[config.mk]
export PLATFORM = ihp-sg13g2
export DESIGN_NAME = exec_ctrl_flat
export DESIGN_NICKNAME = d
export VERILOG_FILES = /design/src/rtl/exec_ctrl_pkg.sv /design/src/rtl/exec_ctrl_if.sv /design/src/rtl/exec_ctrl_imm_gen.sv /design/src/rtl/exec_ctrl.sv /design/src/flat_wrapper.sv
export SDC_FILE = /design/constraint.sdc
export NUM_CORES = 1
export LEC_CHECK = 0
export BUFFER_PORTS_ARGS = -buffer_cell sg13g2_buf_2
export CAP_MARGIN = 25
export CORE_MARGIN = 22
export CORE_UTILIZATION = 34
export CTS_CLUSTER_DIAMETER = 150
export CTS_CLUSTER_SIZE = 6
export DETAILED_ROUTE_END_ITERATION = 7
export GPL_TIMING_DRIVEN = 1
export SLEW_MARGIN = 20
export SYNTH_ARGS = -nofsm -noshare
export SYNTH_HDL_FRONTEND = slang
export SYNTH_SLANG_ARGS = --single-unit
export TNS_END_PERCENT = 10
[constraint.sdc]
create_clock -name clk_i -period 2.2 [get_ports clk_i]
set_input_delay 0.33 -clock clk_i [delete_from_list [all_inputs] [get_ports clk_i]]
set_output_delay 0.33 -clock clk_i [all_outputs]
set_load 0.01 [all_outputs]
[src/rtl/exec_ctrl_pkg.sv]
// Shared types and constants for the execute sequencer: ALU encodings,
// supported opcodes and the controller state enumeration.
package exec_ctrl_pkg;

    localparam int XLEN       = 32;
    localparam int REG_ADDR_W = 5;

    localparam logic [6:0] OPC_OP     = 7'b0110011;
    localparam logic [6:0] OPC_OP_IMM = 7'b0010011;

    typedef enum logic [2:0] {
        ALU_ADD  = 3'b000,
        ALU_SLL  = 3'b001,
        ALU_SLT  = 3'b010,
        ALU_SLTU = 3'b011,
        ALU_XOR  = 3'b100,
        ALU_SR   = 3'b101,
        ALU_OR   = 3'b110,
        ALU_AND  = 3'b111
    } alu_funct3_e;

    typedef enum logic [6:0] {
        F7_DEFAULT = 7'b0000000,
        F7_NEG     = 7'b0100000
    } alu_funct7_e;

    typedef enum logic [1:0] {
        ST_IDLE = 2'b00,
        ST_READ = 2'b01,
        ST_EXEC = 2'b10,
        ST_WB   = 2'b11
    } exec_state_e;

    function automatic logic opc_supported(input logic [6:0] opc);
        return (opc == OPC_OP) || (opc == OPC_OP_IMM);
    endfunction

endpackage

[src/rtl/exec_ctrl_if.sv]
// Bundle of fetch handshake, register-file and ALU connections of exec_ctrl.
// The master side is the controller; the slave side is its environment.
interface exec_ctrl_if;
    import exec_ctrl_pkg::*;

    logic                  instr_valid_i;
    logic [XLEN-1:0]       instr_i;
    logic                  instr_ready_o;
    logic [REG_ADDR_W-1:0] rs1_addr_o;
    logic [REG_ADDR_W-1:0] rs2_addr_o;
    logic [XLEN-1:0]       rs1_data_i;
    logic [XLEN-1:0]       rs2_data_i;
    logic [XLEN-1:0]       alu_operand_1_o;
    logic [XLEN-1:0]       alu_operand_2_o;
    alu_funct7_e           alu_funct7_o;
    alu_funct3_e           alu_funct3_o;
    logic [XLEN-1:0]       alu_result_i;
    logic                  rd_we_o;
    logic [REG_ADDR_W-1:0] rd_addr_o;
    logic [XLEN-1:0]       rd_data_o;
    logic                  illegal_o;
    logic                  busy_o;

    modport master (
        input  instr_valid_i, instr_i, rs1_data_i, rs2_data_i, alu_result_i,
        output instr_ready_o, rs1_addr_o, rs2_addr_o, alu_operand_1_o,
               alu_operand_2_o, alu_funct7_o, alu_funct3_o, rd_we_o,
               rd_addr_o, rd_data_o, illegal_o, busy_o
    );

    modport slave (
        output instr_valid_i, instr_i, rs1_data_i, rs2_data_i, alu_result_i,
        input  instr_ready_o, rs1_addr_o, rs2_addr_o, alu_operand_1_o,
               alu_operand_2_o, alu_funct7_o, alu_funct3_o, rd_we_o,
               rd_addr_o, rd_data_o, illegal_o, busy_o
    );

endinterface

[src/rtl/exec_ctrl_imm_gen.sv]
// I-type immediate generator: sign-extends instr[31:20] to the datapath width.
module exec_ctrl_imm_gen
    import exec_ctrl_pkg::*;
(
    input  logic [11:0]     imm12_i,
    output logic [XLEN-1:0] imm_o
);

    assign imm_o = {{(XLEN-12){imm12_i[11]}}, imm12_i};

endmodule

[src/rtl/exec_ctrl.sv]
// Four-state execute sequencer (IDLE/READ/EXEC/WB) for OP and OP-IMM
// instructions; owns the ALU control inputs and the register write port.
module exec_ctrl
    import exec_ctrl_pkg::*;
(
    input  logic       clk_i,
    input  logic       rst_ni,
    exec_ctrl_if.master bus
);

    exec_state_e     state_q, state_d;
    logic [XLEN-1:0] instr_q, instr_d;
    logic [XLEN-1:0] rd_data_q, rd_data_d;
    logic            illegal_q, illegal_d;
    logic            accept_s;
    logic            is_op_s;
    logic            is_op_imm_s;
    logic            neg_s;
    logic [XLEN-1:0] imm_s;

    exec_ctrl_imm_gen imm_gen_i (
        .imm12_i (instr_q[31:20]),
        .imm_o   (imm_s)
    );

    assign accept_s    = bus.instr_valid_i && (state_q == ST_IDLE);
    assign is_op_s     = (instr_q[6:0] == OPC_OP);
    assign is_op_imm_s = (instr_q[6:0] == OPC_OP_IMM);
    // Only SRAI among the I-type ops carries the NEG modifier in its immediate.
    assign neg_s = (is_op_s && instr_q[30]) ||
                   (is_op_imm_s && (instr_q[14:12] == 3'b101) &&
                    (instr_q[31:25] == 7'b0100000));

    // State and datapath registers with asynchronous reset.
    always_ff @(posedge clk_i or negedge rst_ni) begin
        if (!rst_ni) begin
            state_q   <= ST_IDLE;
            instr_q   <= 32'h0000_0000;
            rd_data_q <= 32'h0000_0000;
            illegal_q <= 1'b0;
        end else begin
            state_q   <= state_d;
            instr_q   <= instr_d;
            rd_data_q <= rd_data_d;
            illegal_q <= illegal_d;
        end
    end

    // Next-state logic.
    always_comb begin
        state_d = state_q;
        case (state_q)
            ST_IDLE: begin
                if (accept_s && opc_supported(bus.instr_i[6:0])) begin
                    state_d = ST_READ;
                end else begin
                    state_d = ST_IDLE;
                end
            end
            ST_READ: state_d = ST_EXEC;
            ST_EXEC: state_d = ST_WB;
            ST_WB:   state_d = ST_IDLE;
            default: state_d = ST_IDLE;
        endcase
    end

    // Instruction capture, result capture and illegal-opcode pulse.
    always_comb begin
        instr_d   = instr_q;
        rd_data_d = rd_data_q;
        illegal_d = 1'b0;
        if (accept_s) begin
            instr_d   = bus.instr_i;
            illegal_d = !opc_supported(bus.instr_i[6:0]);
        end else begin
            instr_d   = instr_q;
            illegal_d = 1'b0;
        end
        if (state_q == ST_EXEC) begin
            rd_data_d = bus.alu_result_i;
        end else begin
            rd_data_d = rd_data_q;
        end
    end

    // Outputs; everything idles at zero/default outside its own state.
    always_comb begin
        bus.instr_ready_o   = 1'b0;
        bus.rs1_addr_o      = 5'd0;
        bus.rs2_addr_o      = 5'd0;
        bus.alu_operand_1_o = 32'h0000_0000;
        bus.alu_operand_2_o = 32'h0000_0000;
        bus.alu_funct3_o    = ALU_ADD;
        bus.alu_funct7_o    = F7_DEFAULT;
        bus.rd_we_o         = 1'b0;
        bus.rd_addr_o       = 5'd0;
        bus.rd_data_o       = 32'h0000_0000;
        bus.illegal_o       = illegal_q;
        bus.busy_o          = (state_q != ST_IDLE);
        case (state_q)
            ST_IDLE: bus.instr_ready_o = 1'b1;
            ST_READ: begin
                bus.rs1_addr_o = instr_q[19:15];
                bus.rs2_addr_o = instr_q[24:20];
            end
            ST_EXEC: begin
                bus.alu_operand_1_o = bus.rs1_data_i;
                bus.alu_operand_2_o = is_op_imm_s ? imm_s : bus.rs2_data_i;
                bus.alu_funct3_o    = alu_funct3_e'(instr_q[14:12]);
                bus.alu_funct7_o    = neg_s ? F7_NEG : F7_DEFAULT;
            end
            ST_WB: begin
                bus.rd_addr_o = instr_q[11:7];
                bus.rd_data_o = rd_data_q;
                bus.rd_we_o   = (instr_q[11:7] != 5'd0);
            end
            default: bus.instr_ready_o = 1'b0;
        endcase
    end

endmodule

[src/flat_wrapper.sv]
// flat-port wrapper written by rule: the top's interface ports become plain ports
module exec_ctrl_flat import exec_ctrl_pkg::*;
  (clk_i, rst_ni, bus_instr_valid_i, bus_instr_i, bus_rs1_data_i, bus_rs2_data_i, bus_alu_result_i, bus_instr_ready_o, bus_rs1_addr_o, bus_rs2_addr_o, bus_alu_operand_1_o, bus_alu_operand_2_o, bus_alu_funct7_o, bus_alu_funct3_o, bus_rd_we_o, bus_rd_addr_o, bus_rd_data_o, bus_illegal_o, bus_busy_o);
  exec_ctrl_if bus_i ();
  input  logic clk_i;
  input  logic rst_ni;
  input wire logic [$bits(bus_i.instr_valid_i)-1:0] bus_instr_valid_i;
  input wire logic [$bits(bus_i.instr_i)-1:0] bus_instr_i;
  input wire logic [$bits(bus_i.rs1_data_i)-1:0] bus_rs1_data_i;
  input wire logic [$bits(bus_i.rs2_data_i)-1:0] bus_rs2_data_i;
  input wire logic [$bits(bus_i.alu_result_i)-1:0] bus_alu_result_i;
  output wire logic [$bits(bus_i.instr_ready_o)-1:0] bus_instr_ready_o;
  output wire logic [$bits(bus_i.rs1_addr_o)-1:0] bus_rs1_addr_o;
  output wire logic [$bits(bus_i.rs2_addr_o)-1:0] bus_rs2_addr_o;
  output wire logic [$bits(bus_i.alu_operand_1_o)-1:0] bus_alu_operand_1_o;
  output wire logic [$bits(bus_i.alu_operand_2_o)-1:0] bus_alu_operand_2_o;
  output wire logic [$bits(bus_i.alu_funct7_o)-1:0] bus_alu_funct7_o;
  output wire logic [$bits(bus_i.alu_funct3_o)-1:0] bus_alu_funct3_o;
  output wire logic [$bits(bus_i.rd_we_o)-1:0] bus_rd_we_o;
  output wire logic [$bits(bus_i.rd_addr_o)-1:0] bus_rd_addr_o;
  output wire logic [$bits(bus_i.rd_data_o)-1:0] bus_rd_data_o;
  output wire logic [$bits(bus_i.illegal_o)-1:0] bus_illegal_o;
  output wire logic [$bits(bus_i.busy_o)-1:0] bus_busy_o;
  assign bus_i.instr_valid_i = bus_instr_valid_i;
  assign bus_i.instr_i = bus_instr_i;
  assign bus_i.rs1_data_i = bus_rs1_data_i;
  assign bus_i.rs2_data_i = bus_rs2_data_i;
  assign bus_i.alu_result_i = bus_alu_result_i;
  assign bus_instr_ready_o = bus_i.instr_ready_o;
  assign bus_rs1_addr_o = bus_i.rs1_addr_o;
  assign bus_rs2_addr_o = bus_i.rs2_addr_o;
  assign bus_alu_operand_1_o = bus_i.alu_operand_1_o;
  assign bus_alu_operand_2_o = bus_i.alu_operand_2_o;
  assign bus_alu_funct7_o = bus_i.alu_funct7_o;
  assign bus_alu_funct3_o = bus_i.alu_funct3_o;
  assign bus_rd_we_o = bus_i.rd_we_o;
  assign bus_rd_addr_o = bus_i.rd_addr_o;
  assign bus_rd_data_o = bus_i.rd_data_o;
  assign bus_illegal_o = bus_i.illegal_o;
  assign bus_busy_o = bus_i.busy_o;
  exec_ctrl u_core (.clk_i(clk_i), .rst_ni(rst_ni), .bus(bus_i));
endmodule
==> impl_metrics.tcl <==
set metrics [dict create \
    cellPowerDensity_nw_per_um2 639 \
    worstHoldPathCells 2 \
    clock_latency_ns 0.29 \
    drt_iter0_markers 136 \
    cts_hold_buf 0 \
    tns_ns 0 \
    core-area_sq_um 19000 \
    worstRegToRegCells 5 \
    p_leak_nw 663 \
    ys_types 29 \
    fin_hold_ws_ns 0.229 \
    drv_cap 0 \
    htreeDepth 4 \
    io_buffers 249 \
    fin_crit_sh 0.797 \
    ys.flop_type "dfrbpq_1" \
    root_buffer "buf_8" \
    avgRoutedWirePerCell_um 29.7 \
    ys_seq_area_frac 0.492 \
    yosysTopAreaCellShare 0.492 \
    clk_pin_slew_ns 0.03 \
    grtUsageTotal 0.0752 \
    num_vias 3399 \
    cp-end-kind "output pin" \
    status "complete, but fails checks" \
    grt_max_degree 17 \
    violations "max-fanout violations" \
    io_pins 256 \
    die_h_um 184 \
    hp-class "in -> reg" \
    cts.path.max_buffers 2 \
    drv_fanout 1 \
    wl_metal3_um 9170 \
    yosysTopAreaCell "dfrbpq_1" \
    via_per_inst 5.21 \
    syn_avg_cell_area_sq_um 18.9 \
    netlist_instances 353 \
    start_util 0.351 \
    ys_warn_count 1 \
    cts_tree "built" \
    fillers 1094 \
    worstMarginPinSlew_ns 0.318 \
    yosys-top-cells-count "and2_1, dfrbpq_1, mux2_1" \
    crit_arrival_ns 1.42 \
    path_max_fanout 7 \
    cts_setup_buffers 0 \
    grt_pass1_vias 3728 \
    overflow 0 \
    cts-buffers-inserted 17 \
    drive_gt1_frac 0.460 \
    metal4_length_um 172 \
    fin_nets 772 \
    critPathKind "reg -> out" \
    diodes 0 \
    fmax_ghz 0.570 \
    taps 0 \
    cp.required_ns 1.87 \
    total_power_mw 6.19 \
    cts.sinks 67 \
    ys_top_cells_by_area "dfrbpq_1, mux2_1, and2_1" \
    rows 36 \
    rsz0062_at_grt "no" \
    ant_nets 0 \
    syn_area_sq_um 6680 \
    place_hpwl_um 16900 \
    hold_viol_final 0 \
    ctsResizeCount 0 \
    ir_worst_vdd_mv 4.41 \
    synth_seq_cells 67 \
    slew_headroom 0.873 \
    place.gp.congestion 0.622 \
    wl_metal2_um 10000 \
    startpoint_type "flip-flop" \
    grt_pass1_wl_um 28100 \
    wirelength_um 19400 \
    maxSlewViolCount 0 \
    antenna_found_initial 0 \
    dieArea_sq_um 33900 \
    synth_most_common_cell "and2_1" \
    drc 0 \
    finalClockSkew_ns 0.00464 \
    die-width_um 184 \
    setup_violations 0 \
    drt_pass1_iterations 4 \
    fin_crit_ns 1.75 \
    area_growth_pct 45.1 \
]
[metal layers]
metal,share of wire,track usage
Metal3,0.47,0.128
Metal2,0.52,0.178
Metal5,0,0
Metal4,0.0089,0.000934
[state kept, by name, indices dropped and copies added (netlist names)]
register              cells
u_core.instr_q           32
u_core.rd_data_q         32
u_core.state_q            2
u_core.bus.illegal_o      1
[placed cells by master (no fill, tap or decap), drive strengths merged, types with 2 or more instances in the layout]
master  instances
o21ai           2
mux2           63
tielo           6
buf           315
nor2            2
and4            2
or2             2
nand2          46
nor4            3
a21oi          32
and2           85
nand4           2
nand2b          3
dfrbpq         67
nor2b           4
inv            15
[through the flow]
stage	utilization	area (sq um)	cells	worst slack (ns)
6_report	0.510	9690	652	0.447
5_1_grt	0.510	9690	652	0.318
4_1_cts	0.510	9690	652	0.402
3_5_place_dp	0.466	8870	622	0.690
3_3_place_gp	0.466	8870	622	0.769
2_1_floorplan	-	6710	358	1.12
[final cells by class]
cell class	instances	area, sq um	share of cell area
Clock buffer	17	749	0.0774
Sequential cell	67	3280	0.339
Tie cell	6	43.5	0.00450
Inverter	2	12.7	0.00131
Timing Repair Buffer	298	2630	0.272
Clock inverter	13	70.8	0.00731
Multi-Input combinational cell	249	2900	0.299
[worst max-delay path, cell delays in order (launching register included)]
cell	delay, ns
dfrbpq_1	0.21
nor2b_1	0.31
buf_1	0.21
buf_1	0.20
and2_1	0.13
buf_2	0.08
[logic make-up after synthesis]
family          share of synthesized area
simple gates                        0.200
flops                               0.492
mux                                 0.172
buf+inv                            0.0734
compound gates                     0.0625
other cells                       0.00109
[final timing paths]
| check | start | to | slack [ns] |
|---|---|---|---|
| worst max register to register | u_core.state_q[1] | u_core.rd_data_q[9] | 0.72 |
| worst min-delay path | bus_alu_result_i[23] | u_core.rd_data_q[23] | 0.23 |
| worst max-delay path | u_core.state_q[1] | bus_alu_operand_1_o[22] | 0.45 |
| worst min register to register | u_core.instr_q[1] | u_core.instr_q[1] | 0.29 |
| max in group asynchronous | rst_ni | u_core.rd_data_q[12] | 1.34 |
| min in group asynchronous | rst_ni | u_core.instr_q[2] | 0.29 |
[power by group]
| part | switching (mW) | internal (mW) |
|---|---|---|
| logic | 0.864 | 1.06 |
| registers | 0.231 | 2.49 |
| clock network | 0.438 | 1.10 |
| total | 1.53 | 4.65 |
No activity file was read; power rests on OpenSTA's default activity.
